==> src/rtl/xpt_step_sequencer_if.sv <==
//------------------------------------------------------------------------------
// Module      : xpt_step_sequencer_if
// Description : Bundle of the XPT sequencer signals.
//               The bus interface and the decoder array use the master side.
//               The sequencer itself uses the slave side.
//               Inputs to the sequencer:
//                 WAIT, DATA_IN, PR_Reset_XPT, P2_Set_CM1, P2_Reset_ITABLE,
//                 P_Set_ITABLE, ITABLE_IN, Pa_Ophd
//               Outputs from the sequencer:
//                 XPT, notXPT, CM1, ITABLE, OPCODE, OPHD, XPT_OVF
// Revision    : 1.0 - initial release
//------------------------------------------------------------------------------
`default_nettype none

interface xpt_step_sequencer_if #(
  parameter int STEP_W = 4,
  parameter int TBL_W  = 2
);
  // Bus side and decoder pulses, all sampled on the rising clock edge.
  logic              WAIT;
  logic [7:0]        DATA_IN;
  logic              PR_Reset_XPT;
  logic              P2_Set_CM1;
  logic              P2_Reset_ITABLE;
  logic              P_Set_ITABLE;
  logic [TBL_W-1:0]  ITABLE_IN;
  logic              Pa_Ophd;

  // Registered sequencer state, fanned out to every decoder.
  logic [STEP_W-1:0] XPT;
  logic [STEP_W-1:0] notXPT;
  logic              CM1;
  logic [TBL_W-1:0]  ITABLE;
  logic [7:0]        OPCODE;
  logic              OPHD;
  logic              XPT_OVF;

  // Bus interface / decoder array side.
  modport master (
    output WAIT, DATA_IN, PR_Reset_XPT, P2_Set_CM1, P2_Reset_ITABLE,
           P_Set_ITABLE, ITABLE_IN, Pa_Ophd,
    input  XPT, notXPT, CM1, ITABLE, OPCODE, OPHD, XPT_OVF
  );

  // Sequencer side.
  modport slave (
    input  WAIT, DATA_IN, PR_Reset_XPT, P2_Set_CM1, P2_Reset_ITABLE,
           P_Set_ITABLE, ITABLE_IN, Pa_Ophd,
    output XPT, notXPT, CM1, ITABLE, OPCODE, OPHD, XPT_OVF
  );
endinterface

`default_nettype wire

==> src/rtl/xpt_step_sequencer.sv <==
//------------------------------------------------------------------------------
// Module      : xpt_step_sequencer
// Description : Instruction step (XPT) sequencer.
//               It drives XPT/notXPT to the decoder array.
//               It consumes the end-of-instruction pulses from the decoders.
//               It owns the opcode-fetch flag (CM1), the instruction table
//               select, the opcode latch and the operand-hold flag.
// Ports       : CLK    - system clock, rising edge
//               RESET  - asynchronous, active-high reset
//               bus    - xpt_step_sequencer_if.slave
//                          inputs : WAIT, DATA_IN, decoder pulses, ITABLE_IN
//                          outputs: XPT, notXPT, CM1, ITABLE, OPCODE,
//                                   OPHD, XPT_OVF
//               Every output is a flop.
//               There is no combinational path from an input to an output.
// Revision    : 1.0 - initial release
//------------------------------------------------------------------------------
`default_nettype none

module xpt_step_sequencer #(
  parameter int STEP_W      = 4,
  parameter int FETCH_STEPS = 3,
  parameter int TBL_W       = 2
) (
  input  wire                  CLK,
  input  wire                  RESET,
  xpt_step_sequencer_if.slave  bus
);

  // Step on whose exit the opcode is latched and CM1 drops.
  localparam logic [STEP_W-1:0] c_last_fetch = STEP_W'(FETCH_STEPS - 1);
  localparam logic [STEP_W-1:0] c_step_max   = {STEP_W{1'b1}};

  // Registered state.
  logic [STEP_W-1:0] r_xpt;
  logic [STEP_W-1:0] r_not_xpt;
  logic              r_cm1;
  logic [TBL_W-1:0]  r_itable;
  logic [7:0]        r_opcode;
  logic              r_ophd;
  logic              r_xpt_ovf;

  // Next-state values.
  logic [STEP_W-1:0] w_xpt_nxt;
  logic              w_cm1_nxt;
  logic [TBL_W-1:0]  w_itable_nxt;
  logic [7:0]        w_opcode_nxt;
  logic              w_ophd_nxt;
  logic              w_xpt_ovf_nxt;

  // Step qualifiers.
  logic              w_at_max;
  logic              w_advance;
  logic              w_fetch_done;
  logic              w_opcode_load;

  //----------------------------------------------------------------------------
  // Step qualifiers.
  // w_advance means XPT really increments on this edge.
  // It is false when a PR_Reset_XPT, a WAIT or saturation blocks the increment.
  //----------------------------------------------------------------------------
  assign w_at_max      = (r_xpt == c_step_max);
  assign w_advance     = !bus.PR_Reset_XPT && !bus.WAIT && !w_at_max;
  assign w_fetch_done  = w_advance && (r_xpt == c_last_fetch);

  // The opcode is latched at the end of the last fetch step.
  // This only happens in a real fetch cycle that is not stalled by WAIT.
  assign w_opcode_load = r_cm1 && !bus.WAIT && (r_xpt == c_last_fetch);

  //----------------------------------------------------------------------------
  // Step counter.
  // Priority: PR_Reset_XPT first, then WAIT, then saturation, then increment.
  // Overflow is flagged only when an increment was due but blocked at the top.
  // A WAIT at the top or a PR_Reset_XPT does not flag overflow.
  //----------------------------------------------------------------------------
  always_comb begin
    w_xpt_nxt     = r_xpt;
    w_xpt_ovf_nxt = r_xpt_ovf;
    if (bus.PR_Reset_XPT) begin
      w_xpt_nxt = '0;
    end else if (bus.WAIT) begin
      w_xpt_nxt = r_xpt;
    end else if (w_at_max) begin
      w_xpt_nxt     = r_xpt;
      w_xpt_ovf_nxt = 1'b1;
    end else begin
      w_xpt_nxt = r_xpt + 1'b1;
    end
  end

  //----------------------------------------------------------------------------
  // CM1 (opcode-fetch flag).
  // P2_Set_CM1 arms the next instruction's fetch.
  // It is honoured even without an accompanying PR_Reset_XPT.
  // CM1 drops when the counter really moves from the last fetch step.
  // WAIT holds it, because a stalled step never advances.
  //----------------------------------------------------------------------------
  always_comb begin
    w_cm1_nxt = r_cm1;
    if (bus.P2_Set_CM1) begin
      w_cm1_nxt = 1'b1;
    end else if (w_fetch_done) begin
      w_cm1_nxt = 1'b0;
    end
  end

  //----------------------------------------------------------------------------
  // Opcode latch.
  //----------------------------------------------------------------------------
  always_comb begin
    w_opcode_nxt = r_opcode;
    if (w_opcode_load) begin
      w_opcode_nxt = bus.DATA_IN;
    end
  end

  //----------------------------------------------------------------------------
  // Instruction table select.
  // A prefix load beats a return-to-main request.
  // This lets chained prefixes keep the table the newest prefix selected.
  //----------------------------------------------------------------------------
  always_comb begin
    w_itable_nxt = r_itable;
    if (bus.P_Set_ITABLE) begin
      w_itable_nxt = bus.ITABLE_IN;
    end else if (bus.P2_Reset_ITABLE) begin
      w_itable_nxt = '0;
    end
  end

  //----------------------------------------------------------------------------
  // Operand-hold flag.
  // It is set by the decoder and cleared when the next opcode is latched.
  // The set wins when both happen on the same edge, so a hold request is
  // never lost.
  //----------------------------------------------------------------------------
  always_comb begin
    w_ophd_nxt = r_ophd;
    if (bus.Pa_Ophd) begin
      w_ophd_nxt = 1'b1;
    end else if (w_opcode_load) begin
      w_ophd_nxt = 1'b0;
    end
  end

  //----------------------------------------------------------------------------
  // State registers.
  // notXPT is loaded from the same next-state value as XPT, in the same flop
  // stage. The two buses therefore never disagree, even for one cycle.
  //----------------------------------------------------------------------------
  always_ff @(posedge CLK or posedge RESET) begin
    if (RESET) begin
      r_xpt     <= '0;
      r_not_xpt <= '1;
      r_cm1     <= 1'b1;
      r_itable  <= '0;
      r_opcode  <= 8'h00;
      r_ophd    <= 1'b0;
      r_xpt_ovf <= 1'b0;
    end else begin
      r_xpt     <= w_xpt_nxt;
      r_not_xpt <= ~w_xpt_nxt;
      r_cm1     <= w_cm1_nxt;
      r_itable  <= w_itable_nxt;
      r_opcode  <= w_opcode_nxt;
      r_ophd    <= w_ophd_nxt;
      r_xpt_ovf <= w_xpt_ovf_nxt;
    end
  end

  //----------------------------------------------------------------------------
  // Outputs.
  //----------------------------------------------------------------------------
  assign bus.XPT     = r_xpt;
  assign bus.notXPT  = r_not_xpt;
  assign bus.CM1     = r_cm1;
  assign bus.ITABLE  = r_itable;
  assign bus.OPCODE  = r_opcode;
  assign bus.OPHD    = r_ophd;
  assign bus.XPT_OVF = r_xpt_ovf;

endmodule

`default_nettype wire

==> src/flat_wrapper.sv <==
// flat-port wrapper written by rule: the top's interface ports become plain ports
module xpt_step_sequencer_flat 
#(
  parameter int STEP_W      = 4,
  parameter int FETCH_STEPS = 3,
  parameter int TBL_W       = 2
)
  (CLK, RESET, bus_WAIT, bus_DATA_IN, bus_PR_Reset_XPT, bus_P2_Set_CM1, bus_P2_Reset_ITABLE, bus_P_Set_ITABLE, bus_ITABLE_IN, bus_Pa_Ophd, bus_XPT, bus_notXPT, bus_CM1, bus_ITABLE, bus_OPCODE, bus_OPHD, bus_XPT_OVF);
  xpt_step_sequencer_if #(.STEP_W(STEP_W), .TBL_W(TBL_W)) bus_i ();
  input  wire CLK;
  input  wire RESET;
  input wire logic [$bits(bus_i.WAIT)-1:0] bus_WAIT;
  input wire logic [$bits(bus_i.DATA_IN)-1:0] bus_DATA_IN;
  input wire logic [$bits(bus_i.PR_Reset_XPT)-1:0] bus_PR_Reset_XPT;
  input wire logic [$bits(bus_i.P2_Set_CM1)-1:0] bus_P2_Set_CM1;
  input wire logic [$bits(bus_i.P2_Reset_ITABLE)-1:0] bus_P2_Reset_ITABLE;
  input wire logic [$bits(bus_i.P_Set_ITABLE)-1:0] bus_P_Set_ITABLE;
  input wire logic [$bits(bus_i.ITABLE_IN)-1:0] bus_ITABLE_IN;
  input wire logic [$bits(bus_i.Pa_Ophd)-1:0] bus_Pa_Ophd;
  output wire logic [$bits(bus_i.XPT)-1:0] bus_XPT;
  output wire logic [$bits(bus_i.notXPT)-1:0] bus_notXPT;
  output wire logic [$bits(bus_i.CM1)-1:0] bus_CM1;
  output wire logic [$bits(bus_i.ITABLE)-1:0] bus_ITABLE;
  output wire logic [$bits(bus_i.OPCODE)-1:0] bus_OPCODE;
  output wire logic [$bits(bus_i.OPHD)-1:0] bus_OPHD;
  output wire logic [$bits(bus_i.XPT_OVF)-1:0] bus_XPT_OVF;
  assign bus_i.WAIT = bus_WAIT;
  assign bus_i.DATA_IN = bus_DATA_IN;
  assign bus_i.PR_Reset_XPT = bus_PR_Reset_XPT;
  assign bus_i.P2_Set_CM1 = bus_P2_Set_CM1;
  assign bus_i.P2_Reset_ITABLE = bus_P2_Reset_ITABLE;
  assign bus_i.P_Set_ITABLE = bus_P_Set_ITABLE;
  assign bus_i.ITABLE_IN = bus_ITABLE_IN;
  assign bus_i.Pa_Ophd = bus_Pa_Ophd;
  assign bus_XPT = bus_i.XPT;
  assign bus_notXPT = bus_i.notXPT;
  assign bus_CM1 = bus_i.CM1;
  assign bus_ITABLE = bus_i.ITABLE;
  assign bus_OPCODE = bus_i.OPCODE;
  assign bus_OPHD = bus_i.OPHD;
  assign bus_XPT_OVF = bus_i.XPT_OVF;
  xpt_step_sequencer #(.STEP_W(STEP_W), .FETCH_STEPS(FETCH_STEPS), .TBL_W(TBL_W)) u_core (.CLK(CLK), .RESET(RESET), .bus(bus_i));
endmodule
==> config.mk <==
export PLATFORM = ihp-sg13g2
export DESIGN_NAME = xpt_step_sequencer_flat
export DESIGN_NICKNAME = d
export VERILOG_FILES = /design/src/rtl/xpt_step_sequencer_if.sv /design/src/rtl/xpt_step_sequencer.sv /design/src/flat_wrapper.sv
export SDC_FILE = /design/constraint.sdc
export NUM_CORES = 1
export LEC_CHECK = 0
export ABC_CLOCK_PERIOD_IN_PS = 950
export BUFFER_PORTS_ARGS = -buffer_cell sg13g2_buf_2
export CAP_MARGIN = 10
export CELL_PAD_IN_SITES_DETAIL_PLACEMENT = 0
export CELL_PAD_IN_SITES_GLOBAL_PLACEMENT = 1
export CORE_MARGIN = 20
export CORE_UTILIZATION = 37
export DETAILED_ROUTE_END_ITERATION = 8
export PLACE_DENSITY = 0.86
export SETUP_SLACK_MARGIN = 0.3
export SLEW_MARGIN = 10
export SYNTH_ARGS = -nofsm -noshare
export SYNTH_HDL_FRONTEND = slang
export SYNTH_SLANG_ARGS = --single-unit
==> constraint.sdc <==
create_clock -name CLK -period 0.95 [get_ports CLK]
set_input_delay 0.19 -clock CLK [delete_from_list [all_inputs] [get_ports CLK]]
set_output_delay 0.19 -clock CLK [all_outputs]
set_load 0.03 [all_outputs]
-- Word level (Yosys, flattened, before mapping)
Index checks and enable logic that the tools add are counted.
Widths: inputs -> output; s select.
- bitwise logic cells: 3
- mux-type cells: 9
- add/sub/neg operators: 1
- eq/ne operators: 2
- reductions and logical operators: 12
- operators by type and width (operator ; count):
    $mux 4 ; 3
    $reduce_bool 2->1 ; 3
    $logic_and 1x1->1 ; 5
    $add 4x1->4 const B ; 1
    $eq 4x2->1 const B ; 1
    $eq 4x4->1 const B ; 1
    $mux 1 ; 4
    $mux 2 ; 2
    $not 4->4 ; 1
    $logic_not 1->1 ; 3
    $reduce_and 3->1 ; 1
    $not 1->1 ; 2
- register bits after elaboration: 21
- logic and storage cells: 34
- bits of input ports: 18
- output and inout port bits: 21

-- Logic depth before layout (Yosys ltp)
Gate-level depths: netlist of the first run.
- depth in word-level cells: 6
- depth in mapped cells: 3

-- Worst setup path after synthesis of the first run
No wires, ideal clock.
- path kind: reg-to-reg
- from: register u_core.r_xpt[1] (netlist: u_core.bus.XPT[1])
- to: register u_core.r_opcode[0] (netlist: u_core.bus.OPCODE[0])
- setup time: 0.119 ns
- arrival: 0.777 ns
- stages on the path, launching flop included: 4
- buffers on the path: 0
- slack: 0.054 ns
- cells stage by stage: dfrbpq_1 nor2b_2 nand2_2 mux2_1
- cells in the longest elaborated chain, start to end: 2
- RTL lines (item ; line ; source):
    start: declaration ; xpt_step_sequencer.sv:35 ; logic [STEP_W-1:0] r_xpt;
    start signal: assignment ; xpt_step_sequencer.sv:161 ; r_xpt <= w_xpt_nxt;
    $eq 4x2->1 ; xpt_step_sequencer.sv:68 ; assign w_opcode_load = r_cm1 && !bus.WAIT && (r_xpt == c_last_fetch);
    $logic_and 1x1->1 ; xpt_step_sequencer.sv:68 ;
    end signal: assignment ; xpt_step_sequencer.sv:165 ; r_opcode <= w_opcode_nxt;
    end: declaration ; xpt_step_sequencer.sv:39 ; logic [7:0] r_opcode;
No other way between the ends.
A chain may end at the register's enable or synchronous reset.

-- Final worst setup path of the first run
- from: register u_core.r_xpt[3] (netlist: u_core.bus.XPT[3])
- to: register u_core.r_ophd (netlist: u_core.bus.OPHD)
- cells in the longest elaborated chain, start to end: 3
- RTL lines (item ; line ; source):
    $eq 4x2->1 ; xpt_step_sequencer.sv:68 ;
    $logic_and 1x1->1 ; xpt_step_sequencer.sv:68 ;
    $reduce_bool 2->1 (no line) ; -- ;
    end signal: assignment ; xpt_step_sequencer.sv:166 ; r_ophd <= w_ophd_nxt;
    end: declaration ; xpt_step_sequencer.sv:40 ; logic r_ophd;
No other way between the ends.

==> results of run 1 <==
==> state kept, by name, indices dropped and copies added (netlist names) <==
signal	flops
u_core.bus.OPCODE	8
u_core.bus.notXPT	4
u_core.bus.XPT	4
u_core.bus.CM1	1
u_core.bus.ITABLE	2
u_core.bus.OPHD	1
u_core.bus.XPT_OVF	1
==> power by group through the flow <==
| stage | Clock, mW | Combinational [mW] | Sequential (mW) |
|---|---|---|---|
| finish | 0.309 | 0.751 | 1.50 |
| global route | 0.356 | 0.789 | 1.51 |
| CTS | 0.312 | 0.714 | 1.49 |
| detailed placement | 0 | 0.427 | 1.47 |
| global placement | 0 | 0.422 | 1.46 |
| floorplan | 0 | 0.111 | 1.60 |
==> area by class of cell <==
| cell class | instances | area (µm²) |
|---|---|---|
| Multi-Input combinational cell | 36 | 488 |
| Timing Repair Buffer | 69 | 953 |
| Clock inverter | 3 | 16.3 |
| Fill cell | 177 | 1220 |
| Inverter | 8 | 54.4 |
| Sequential cell | 21 | 1060 |
| Clock buffer | 5 | 45.4 |
==> cells by family (layout without fill, tap and decap cells) <==
kind of cell / count (synthesis) / count (layout) / share of synthesized area, %
compound gates: 7 / 7 / 4.58
xor+xnor: 1 / 1 / 0.965
buf+inv: 8 / 85 / 2.90
flops: 21 / 21 / 68.4
mux: 8 / 8 / 9.65
simple gates: 20 / 20 / 13.5
==> repair_timing <==
item,CTS,global route
setup buffers,23,4
endpoints found under the setup margin,40,40
resized for setup,64,9
pin swaps,2,5
==> cells in the final DEF (no fill, tap or decap), types with 2 or more instances in the layout <==
cell type and count:
o21ai_1 2, buf_2 26, buf_1 24, inv_2 6
nor2b_2 3, a21oi_2 3, nor3_2 3, nor2_1 2
nand3_1 2, dfrbpq_1 6, nand2b_1 2, dfrbpq_2 15
inv_1 5, buf_8 23, mux2_1 8, nor4_2 2
==> per-stage QoR <==
step / worst slack (ps) / cell area [µm²] / hold slack [ps] / utilization, %
finish: 105 / 2610 / 102 / 68.2
global route: 62.9 / 2610 / 79.2 / 68.2
CTS: 151 / 2500 / 97.3 / 65.3
detailed placement: 109 / 1890 / 277 / 49.4
global placement: 134 / 1890 / 276 / 49.4
floorplan: 124 / 1520 / 246 / -
==> worst max-delay path: stages (launching register included) <==
cell and delay [ps]:
dfrbpq_2 210, nor4_2 160, nand2_2 100, buf_1 100, buf_1 70, a21o_1 100
==> per-layer routing <==
layer / wire (µm) / part of all wire [%] / GRT usage, %
Metal2: 2300 / 62 / 14.3
Metal3: 1420 / 38 / 6.79
Metal4: 7 / 0.19 / 0
Metal5: 0 / 0 / 0
==> path summary, 6_finish.rpt <==
kind | from | end | slack (ps) | cells after the start
worst max-delay path | u_core.bus.XPT[3]$_DFF_PP0_ | u_core.bus.OPHD$_DFFE_PP0P_ | 110 | 5
worst min-delay path | bus_P2_Set_CM1 | u_core.bus.CM1$_DFFE_PP1P_ | 100 | 2
worst max register to register | u_core.bus.XPT[3]$_DFF_PP0_ | u_core.bus.OPHD$_DFFE_PP0P_ | 110 | 5
worst min register to register | u_core.bus.ITABLE[0]$_DFFE_PP0P_ | u_core.bus.ITABLE[0]$_DFFE_PP0P_ | 330 | 2
max in group asynchronous | RESET | u_core.bus.OPCODE[2]$_DFFE_PP0P_ | 410 | 3
min in group asynchronous | RESET | u_core.bus.OPHD$_DFFE_PP0P_ | 250 | 2
==> results.md, run 1 <==
* Status: completed
* Clk root buf: buf_2
* Max Transition Viols Final at 0
* Syn avg cell area at 23.1 µm²
* Most numerous cell in the Yosys netlist: dfrbpq_1
* # IOs at 39
* GPL Wtd Cong at 0.521
* NetSw at 0.570 mW
* Sequential power share at 58.5%
* Worst-path fanout max at 3
* Final hold violation count at 0
* Final Critical Period at 845 ps
* Area Growth Syn to Fin at 73.7%
* Tap Count at 0
* Clk sink count at 21
* DRC viols at 0
* Worst setup SP type: flop
* HPWL Detailed at 2380 µm
* Internal at 1.99 mW
* Synth warn at 1
* Total GRT Usage at 5.02%
* Pre-antenna DRT Iters at 3
* Peak VDD IR at 0.00536 V
* Post-synth top cells: dfrbpq_1, inv_1, mux2_1
* Nets at 159
* Final-report setup violation count at 0
* CP Class: reg -> reg
* Post-Place Cells at 107
* Initial antenna violation count at 0
* Post-Syn Nets at 83
* Top cells by area, synth: dfrbpq_1, mux2_1, inv_1, a21oi_1, nor2b_1
* Row cnt at 16
* RSZ-0062 raised after global routing: yes
* Post-synth design cell area at 1500 µm²
* Die area at 10,800 µm²
* First-pass GRT wire length at 5550 µm
* Largest net degree at the start of global routing at 9
* Sw Share at 22.3%
* Synth area leader: dfrbpq_1
* DR WL/cell at 26.3 µm
* Slew @ Worst Pin at 224 ps
* Diode count at 0
* Critical Path RT at 1040 ps
* Max Fclk at 1.18 GHz
* Vias in the first global route at 744
* Hold WC Path Type: in -> reg
* Slew HR at 91.1%
* Starting Density at 39.3%
* Crit end category: flop
* Die Y at 104 µm
* CTS Hold Bufs at 0
* Core area at 3830 µm²
* TritonCTS Buffers at 5
* #FFs+latches synth at 21
* Initial drt markers at 37
* Maxcap violations at 0
* Htree depth at 2
* PwrDens at 979 nW/µm²
* Clock power share at 12.1%
* Sequential element share of the synthesized area at 68.4%
* DR vias at 707
* Die span in x at 104 µm
* Final ANT Viol Nets at 0
* Port bufs at 38
* Synth top area share at 68.4%
* Netlist cell types at 21
* Final worst path period share at 88.9%
* Share of cells above drive strength 1 at 58.5%
* Syn Inst Count at 65
* Clk Latency, worst-skew pair at 190 ps
* CTS tree: done
* Lkg Pwr at 104 nW
* Total negative setup slack at 0 ps
* Combinational power share at 29.4%
* Non-Filler Instances at 142
* Top_reg_cell synth: dfrbpq_1
* Pins over their fanout limit at 0
* Reg clk slew, reported paths at 70 ps
* Drt via density at 4.98
* Clk_skew at 4.85 ps
* Clk buf depth at 2
* WP data arrival at 940 ps
* Total wire length at 3730 µm
* Remaining global-route overflow at 0
* Overall power at 2.56 mW
No activity file was read; power rests on OpenSTA's default activity.
==> inputs of run 2 (changes only) <==
--- a/config.mk
+++ b/config.mk
@@ -5,15 +5,16 @@
 export SDC_FILE = /design/constraint.sdc
 export NUM_CORES = 1
 export LEC_CHECK = 0
-export ABC_CLOCK_PERIOD_IN_PS = 950
+export ABC_AREA = 1
 export BUFFER_PORTS_ARGS = -buffer_cell sg13g2_buf_2
 export CAP_MARGIN = 10
 export CELL_PAD_IN_SITES_DETAIL_PLACEMENT = 0
 export CELL_PAD_IN_SITES_GLOBAL_PLACEMENT = 1
+export CORE_ASPECT_RATIO = 1.1
 export CORE_MARGIN = 20
 export CORE_UTILIZATION = 37
 export DETAILED_ROUTE_END_ITERATION = 8
-export PLACE_DENSITY = 0.86
+export PLACE_DENSITY = 0.87
 export SETUP_SLACK_MARGIN = 0.3
 export SLEW_MARGIN = 10
 export SYNTH_ARGS = -nofsm -noshare
==> results.md, run 2 <==
* Max reg flops at 8 (unchanged)
* Max Fclk at 1.27 GHz (was 1.18 GHz)
* Worst-path fanout max at 7 (was 3)
* Peak VDD IR at 0.0130 V (was 0.00536 V)
* Fin area at 2730 µm² (was 2610 µm²)
* Crit end category: flop (unchanged)
* Combinational power share at 26.8% (was 29.4%)
* Largest net degree at the start of global routing at 9 (unchanged)
* RSZ-0062 raised after global routing: yes (unchanged)
* Area Growth Syn to Fin at 68.2% (was 73.7%)
* Post-synth top cells: nand2_1, dfrbpq_1, inv_1 (was dfrbpq_1, inv_1, mux2_1)
* Most frequent cells in the layout: buf_1, buf_2, buf_8, dfrbpq_2, nand2_1 (was buf_2, buf_1, buf_8, dfrbpq_2, mux2_1)
* Remaining global-route overflow at 0 (unchanged)
* Sequential power share at 60.8% (was 58.5%)
* DR vias at 815 (was 707)
* Row cnt at 17 (was 16)
* TritonCTS Buffers at 5 (unchanged)
* Post-Syn Nets at 116 (was 83)
* Worst setup SP type: flop (unchanged)
* Diode count at 0 (unchanged)
* Top cells by area, synth: dfrbpq_1, nand2_1, nand3_1, inv_1, nor2_1 (was dfrbpq_1, mux2_1, inv_1, a21oi_1, nor2b_1)
* Final-report setup violation count at 0 (unchanged)
* Synth top area share at 63.4% (was 68.4%)
* Placed Area at 2020 µm² (was 1890 µm²)
* Pre-antenna DRT Iters at 4 (was 3)
* Share of cells above drive strength 1 at 53.7% (was 58.5%)
* Maxcap violations at 0 (unchanged)
* Max stage delay on crit path at 250 ps (was 210 ps)
* CP Class: reg -> reg (unchanged)
* Reg clk slew, reported paths at 60 ps (was 70 ps)
* Final worst path period share at 83.2% (was 88.9%)
* PwrDens at 868 nW/µm² (was 979 nW/µm²)
* Cell Chain, Critical Path: buf_1 -> buf_1 -> nand3_1 -> nand2_1 -> nand2_2 -> nand2_1 (was nor4_2 -> nand2_2 -> buf_1 -> buf_1 -> a21o_1)
* Clk sink count at 21 (unchanged)
* XOR/XNOR Fraction of Synth Area at 0% (was 0.965%)
* Starting Density at 40.2% (was 39.3%)
* #FFs+latches synth at 21 (unchanged)
* Netlist cell types at 14 (was 21)
* Clk Latency, worst-skew pair at 190 ps (about the same)
* Vias in the first global route at 827 (was 744)
* Syn Inst Count at 98 (was 65)
* Pins over their fanout limit at 0 (unchanged)
* CTS tree: done (unchanged)
* Htree depth at 2 (unchanged)
* GPL Wtd Cong at 0.505 (was 0.521)
* Clk buf depth at 2 (unchanged)
* Synth warn at 1 (unchanged)
* Slew @ Worst Pin at 156 ps (was 224 ps)
* Clock power share at 12.4% (was 12.1%)
* Largest family of logic cells by synthesized area: simple AND/OR/NAND/NOR gates (unchanged)
* Non-Filler Instances at 177 (was 142)
* Compound-cell area share of the yosys netlist at 2.79% (was 4.58%)
* Commonest non-fill, non-tap cell in the layout: buf_1 (was buf_2)
* Die Y at 109 µm (was 104 µm)
* Worst Path Buf+Inv at 2 (unchanged)
* Worst setup margin at 160 ps (was 105 ps)
* Internal at 1.85 mW (was 1.99 mW)
* Mux cell area share after synthesis at 0% (was 9.65%)
* NetSw at 0.516 mW (was 0.570 mW)
* Placement Setup Slack at 127 ps (was 109 ps)
* WP data arrival at 870 ps (was 940 ps)
* Initial drt markers at 29 (was 37)
* First-pass GRT wire length at 5540 µm (was 5550 µm)
* Final hold violation count at 0 (unchanged)
* Die area at 11,300 µm² (was 10,800 µm²)
* Max Transition Viols Final at 0 (unchanged)
* Hold WC Path Type: in -> reg (unchanged)
* Sequential element share of the synthesized area at 63.4% (was 68.4%)
* Lkg Pwr at 109 nW (was 104 nW)
* Final Critical Period at 790 ps (was 845 ps)
* Port bufs at 38 (unchanged)
* Post-Place Cells at 139 (was 107)
* Clk_skew at 5.77 ps (was 4.85 ps)
* Nets at 194 (was 159)
* Initial antenna violation count at 0 (unchanged)
* Critical Path RT at 1030 ps (was 1040 ps)
* Slew HR at 93.8% (was 91.1%)
* DRC viols at 0 (unchanged)
* Top_reg_cell synth: dfrbpq_1 (unchanged)
* Total wire length at 3660 µm (was 3730 µm)
* Post-synthesis simple-gate area fraction at 27.3% (was 13.5%)
* Core area at 4040 µm² (was 3830 µm²)
* Slowest cell on crit path: dfrbpq_2 (unchanged)
* Most numerous cell in the Yosys netlist: nand2_1 (was dfrbpq_1)
* Sw Share at 21.8% (was 22.3%)
* DR WL/cell at 20.7 µm (was 26.3 µm)
* Die span in x at 103 µm (was 104 µm)
* Syn avg cell area at 16.6 µm² (was 23.1 µm²)
* HPWL Detailed at 2740 µm (was 2380 µm)
* Post-synth design cell area at 1620 µm² (was 1500 µm²)
* Synth area leader: dfrbpq_1 (unchanged)
* Status: completed (unchanged)
* Final ANT Viol Nets at 0 (unchanged)
* Tap Count at 0 (unchanged)
* Total GRT Usage at 4.65% (was 5.02%)
* # IOs at 39 (unchanged)
* Cell family contributing the most delay on the critical path: simple AND/OR/NAND/NOR gates (unchanged)
* Drt via density at 4.60 (was 4.98)
* Total negative setup slack at 0 ps (unchanged)
* Clk root buf: buf_2 (unchanged)
[run 2: cell types whose count changed after synthesis, sizes merged, moves of 2 or more]
cell	delta
nor2	+7
nor2b	-3
mux2	-8
nand3	+12
inv	+9
nand2	+25
nor3	-3
nor4	-2
[run 2: worst paths after layout]
| path | start | to | slack (ps) | cells past startpoint |
|---|---|---|---|---|
| min in group asynchronous | RESET | u_core.bus.OPCODE[7]$_DFFE_PP0P_ | 260 | 2 |
| max reg2reg | u_core.bus.XPT[0]$_DFF_PP0_ | u_core.bus.XPT[2]$_DFF_PP0_ | 160 | 6 |
| min | bus_P2_Set_CM1 | u_core.bus.CM1$_DFFE_PP1P_ | 100 | 2 |
| min reg2reg | u_core.bus.XPT_OVF$_DFFE_PP0P_ | u_core.bus.XPT_OVF$_DFFE_PP0P_ | 310 | 1 |
| max | u_core.bus.XPT[0]$_DFF_PP0_ | u_core.bus.XPT[2]$_DFF_PP0_ | 160 | 6 |
| max in group asynchronous | RESET | u_core.bus.notXPT[2]$_DFF_PP1_ | 490 | 3 |
[run 2: logic make-up (layout without fill, tap and decap cells)]
logic type      Yosys count  after routing
buf+inv                  18             97
flops                    21             21
compound gates            5              5
simple gates             54             54
[run 2: routing by layer]
| layer | vias to the layer above | global-route usage, % | wire length (µm) |
|---|---|---|---|
| Metal5 | - | 0 | 0 |
| Metal1 | 474 | - | - |
| Metal3 | 14 | 6.88 | 1470 |
| Metal4 | 0 | 0 | 67 |
| Metal2 | 327 | 12.4 | 2130 |
[run 2: power groups by stage]
stage	Clock (mW)	Sequential (mW)	Combinational, mW
finish	0.294	1.44	0.635
global route	0.330	1.45	0.678
CTS	0.305	1.44	0.613
detailed placement	0	1.42	0.363
global placement	0	1.42	0.354
floorplan	0	1.52	0.0984
[run 2: through the flow]
step / hold slack [ps] / total power [mW] / utilization (%)
final: 102 / 2.37 / 67.6
after global routing: 77.0 / 2.46 / 67.6
after CTS: 95.3 / 2.36 / 64.3
after detailed placement: 277 / 1.78 / 50.0
after global placement: 275 / 1.77 / 50.0
after floorplan: 243 / 1.62 / -
[run 2: timing repair]
action / 4_1_cts / 5_1_grt
setup buffers: 19 / 11
gates cloned: 0 / 0
endpoints found under the setup margin: 37 / 38
hold buffers: 0 / 0
gates resized for setup: 71 / 2
pin swaps: 4 / 6
hold endpoints to repair: 0 / 0
[run 2: area by class of cell]
class | instances | area (µm²)
clock buffers | 5 | 45.4
clock inverters | 3 | 16.3
fillers | 196 | 1310
inverters | 17 | 114
multi-input cells | 59 | 539
flip-flops and latches | 21 | 1060
repair buffers | 72 | 956
==> inputs of run 3 (changes only) <==
--- a/config.mk
+++ b/config.mk
@@ -5,16 +5,15 @@
 export SDC_FILE = /design/constraint.sdc
 export NUM_CORES = 1
 export LEC_CHECK = 0
-export ABC_AREA = 1
+export ABC_AREA = 0
 export BUFFER_PORTS_ARGS = -buffer_cell sg13g2_buf_2
 export CAP_MARGIN = 10
 export CELL_PAD_IN_SITES_DETAIL_PLACEMENT = 0
 export CELL_PAD_IN_SITES_GLOBAL_PLACEMENT = 1
-export CORE_ASPECT_RATIO = 1.1
 export CORE_MARGIN = 20
 export CORE_UTILIZATION = 37
 export DETAILED_ROUTE_END_ITERATION = 8
-export PLACE_DENSITY = 0.87
+export PLACE_DENSITY = 0.86
 export SETUP_SLACK_MARGIN = 0.3
 export SLEW_MARGIN = 10
 export SYNTH_ARGS = -nofsm -noshare
==> constraint.sdc (replaced) <==
create_clock -name CLK -period 0.8 [get_ports CLK]
set_input_delay 0.16 -clock CLK [delete_from_list [all_inputs] [get_ports CLK]]
set_output_delay 0.16 -clock CLK [all_outputs]
set_load 0.03 [all_outputs]
==> results.md, run 3 (same netlist as run 1, synthesis figures left out) <==
* Critical Path RT at 870 ps (was 1030 ps)
* Combinational power share at 29.4% (was 26.8%)
* Fin area at 2690 µm² (was 2730 µm²)
* Pre-antenna DRT Iters at 4 (unchanged)
* Clock power share at 12.2% (was 12.4%)
* Final Critical Period at 804 ps (was 790 ps)
* Lkg Pwr at 104 nW (was 109 nW)
* Non-Filler Instances at 146 (was 177)
* Largest net degree at the start of global routing at 9 (unchanged)
* Commonest non-fill, non-tap cell in the layout: buf_2 (was buf_1)
* CP Class: reg -> reg (unchanged)
* Sw Share at 22.9% (was 21.8%)
* Final worst path period share at 100% (was 83.2%)
* Internal at 2.36 mW (was 1.85 mW)
* Failing checks: setup timing
* Post-Place Cells at 111 (was 139)
* Remaining global-route overflow at 0 (unchanged)
* Total negative setup slack at -5.67 ps (was 0 ps)
* Reg clk slew, reported paths at 70 ps (was 60 ps)
* Worst Hold Depth at 2 (unchanged)
* Fin util at 70.2% (was 67.6%)
* # IOs at 39 (unchanged)
* Final hold violation count at 0 (unchanged)
* Area Growth Syn to Fin at 78.9% (was 68.2%)
* Max Transition Viols Final at 0 (unchanged)
* GRT Metal3 Usage at 6.72% (was 6.88%)
* Multi-input logic area at 492 µm² (was 539 µm²)
* Total GRT Usage at 5.34% (was 4.65%)
* Hold slack at 80.6 ps (was 102 ps)
* Die Y at 104 µm (was 109 µm)
* Port bufs at 38 (unchanged)
* DR WL/cell at 28.6 µm (was 20.7 µm)
* Wl on Metal2 at 2510 µm (was 2130 µm)
* Htree depth at 2 (unchanged)
* Drt via density at 5.43 (was 4.60)
* # fillers at 154 (was 196)
* CTS Hold Bufs at 0 (unchanged)
* Final ANT Viol Nets at 0 (unchanged)
* Hold Startpoint: bus_P2_Set_CM1 (unchanged)
* Die span in x at 104 µm (was 103 µm)
* GRT Max-Usage Layer: Metal2 (unchanged)
* Most frequent cells in the layout: buf_2, buf_8, buf_1, dfrbpq_2, mux2_1 (was buf_1, buf_2, buf_8, dfrbpq_2, nand2_1)
* Slowest cell on crit path: dfrbpq_2 (unchanged)
* HPWL Detailed at 2540 µm (was 2740 µm)
* Vias in the first global route at 772 (was 827)
* Initial drt markers at 57 (was 29)
* Max Fclk at 1.24 GHz (was 1.27 GHz)
* Final-report setup violation count at 2 (was 0)
* Crit end category: flop (unchanged)
* Metal3 wire length at 1550 µm (was 1470 µm)
* Max stage delay on crit path at 230 ps (was 250 ps)
* Worst setup margin at -3.93 ps (was 160 ps)
* Maxcap violations at 0 (unchanged)
* DR vias at 793 (was 815)
* Clk root buf: buf_2 (unchanged)
* Slew @ Worst Pin at 145 ps (was 156 ps)
* Worst-path fanout max at 4 (was 7)
* Worst r2r src: u_core.bus.XPT[2]$_DFF_PP0_ (was u_core.bus.XPT[0]$_DFF_PP0_)
* Diode count at 0 (unchanged)
* Clk Latency, worst-skew pair at 190 ps (about the same)
* TritonCTS Buffers at 5 (unchanged)
* Nets at 163 (was 194)
* Clk sink count at 21 (unchanged)
* Core area at 3830 µm² (was 4040 µm²)
* Storage element area at 1060 µm² (about the same)
* Worst setup SP type: flop (unchanged)
* Clk buf depth at 2 (unchanged)
* Starting Density at 39.3% (was 40.2%)
* Row cnt at 16 (was 17)
* CTS tree: done (unchanged)
* PwrDens at 1140 nW/µm² (was 868 nW/µm²)
* Share of cells above drive strength 1 at 63.0% (was 53.7%)
* Worst r2r path cells at 5 (was 6)
* Slew HR at 94.2% (was 93.8%)
* Metal4 Usage GRT at 0% (unchanged)
* WP data arrival at 870 ps (about the same)
* Metal4 wire length at 112 µm (was 67 µm)
* Die area at 10,800 µm² (was 11,300 µm²)
* DRC viols at 0 (unchanged)
* Max reg flops at 8 (unchanged)
* Status: finished, violations left (was completed)
* RSZ-0062 raised after global routing: yes (unchanged)
* Clk_skew at 7.14 ps (was 5.77 ps)
* Metal2 Use GR at 15.9% (was 12.4%)
* Peak VDD IR at 0.00578 V (was 0.0130 V)
* Pins over their fanout limit at 0 (unchanged)
* GPL Wtd Cong at 0.521 (was 0.505)
* Placed Area at 1940 µm² (was 2020 µm²)
* Sequential power share at 58.4% (was 60.8%)
* Cell Chain, Critical Path: buf_1 -> buf_8 -> nand3_1 -> and2_1 -> nor3_2 (was buf_1 -> buf_1 -> nand3_1 -> nand2_1 -> nand2_2 -> nand2_1)
* Worst Setup SP: u_core.bus.XPT[2]$_DFF_PP0_ (was u_core.bus.XPT[0]$_DFF_PP0_)
* Hold WC Path Type: in -> reg (unchanged)
* Total wire length at 4170 µm (was 3660 µm)
* First-pass GRT wire length at 5950 µm (was 5540 µm)
* NetSw at 0.702 mW (was 0.516 mW)
* Tap Count at 0 (unchanged)
* Initial antenna violation count at 0 (unchanged)
==> run 3: metal layers <==
metal   share of wire, %  vias up
Metal5                 0        -
Metal2                60      365
Metal3                37       31
Metal4               2.7        0
Metal1                 -      397
==> run 3: what timing repair did <==
| item | in CTS | in global routing |
|---|---|---|
| gates resized for setup | 68 | 15 |
| pin swaps | 5 | 4 |
| cloned | 0 | 0 |
| setup endpoints to repair | 40 | 41 |
| setup buffers | 20 | 7 |
==> run 3: layout make-up <==
| type | count | share of cell area, % |
|---|---|---|
| Clock inverter | 3 | 0.607 |
| Timing Repair Buffer | 73 | 38.0 |
| Multi-Input combinational cell | 36 | 18.3 |
| Inverter | 8 | 2.16 |
| Clock buffer | 5 | 1.69 |
| Sequential cell | 21 | 39.3 |
==> run 3: power groups by stage <==
stage	registers (mW)	logic [mW]	clock network (mW)
after global routing	1.80	0.947	0.428
after floorplan	1.90	0.133	0
after global placement	1.74	0.506	0
after detailed placement	1.74	0.515	0
final	1.79	0.902	0.374
after CTS	1.77	0.865	0.375
==> run 3: worst max-delay path: cells and delay by family, from the launching register on <==
kind | cells | cell delay, ps
buffers and inverters | 2 | 180
flip-flops | 1 | 230
AND/OR/NAND/NOR | 3 | 260
==> run 3: through the flow <==
stage	total power, mW	worst slack (ps)
after detailed placement	2.26	9.33
final	3.07	-3.93
after floorplan	2.03	-25.6
after global placement	2.25	22.5
after CTS	3.02	4.88
after global routing	3.18	-68.8
==> run 3: path summary, 6_finish.rpt <==
| check | to | slack, ps |
|---|---|---|
| max in group asynchronous | u_core.bus.ITABLE[0]$_DFFE_PP0P_ | 410 |
| hold / removal | u_core.bus.CM1$_DFFE_PP1P_ | 80 |
| setup reg to reg | u_core.bus.notXPT[0]$_DFF_PP1_ | -4 |
| setup / recovery | u_core.bus.notXPT[0]$_DFF_PP1_ | -4 |
| hold reg to reg | u_core.bus.XPT_OVF$_DFFE_PP0P_ | 320 |
| min in group asynchronous | u_core.bus.XPT[0]$_DFF_PP0_ | 190 |
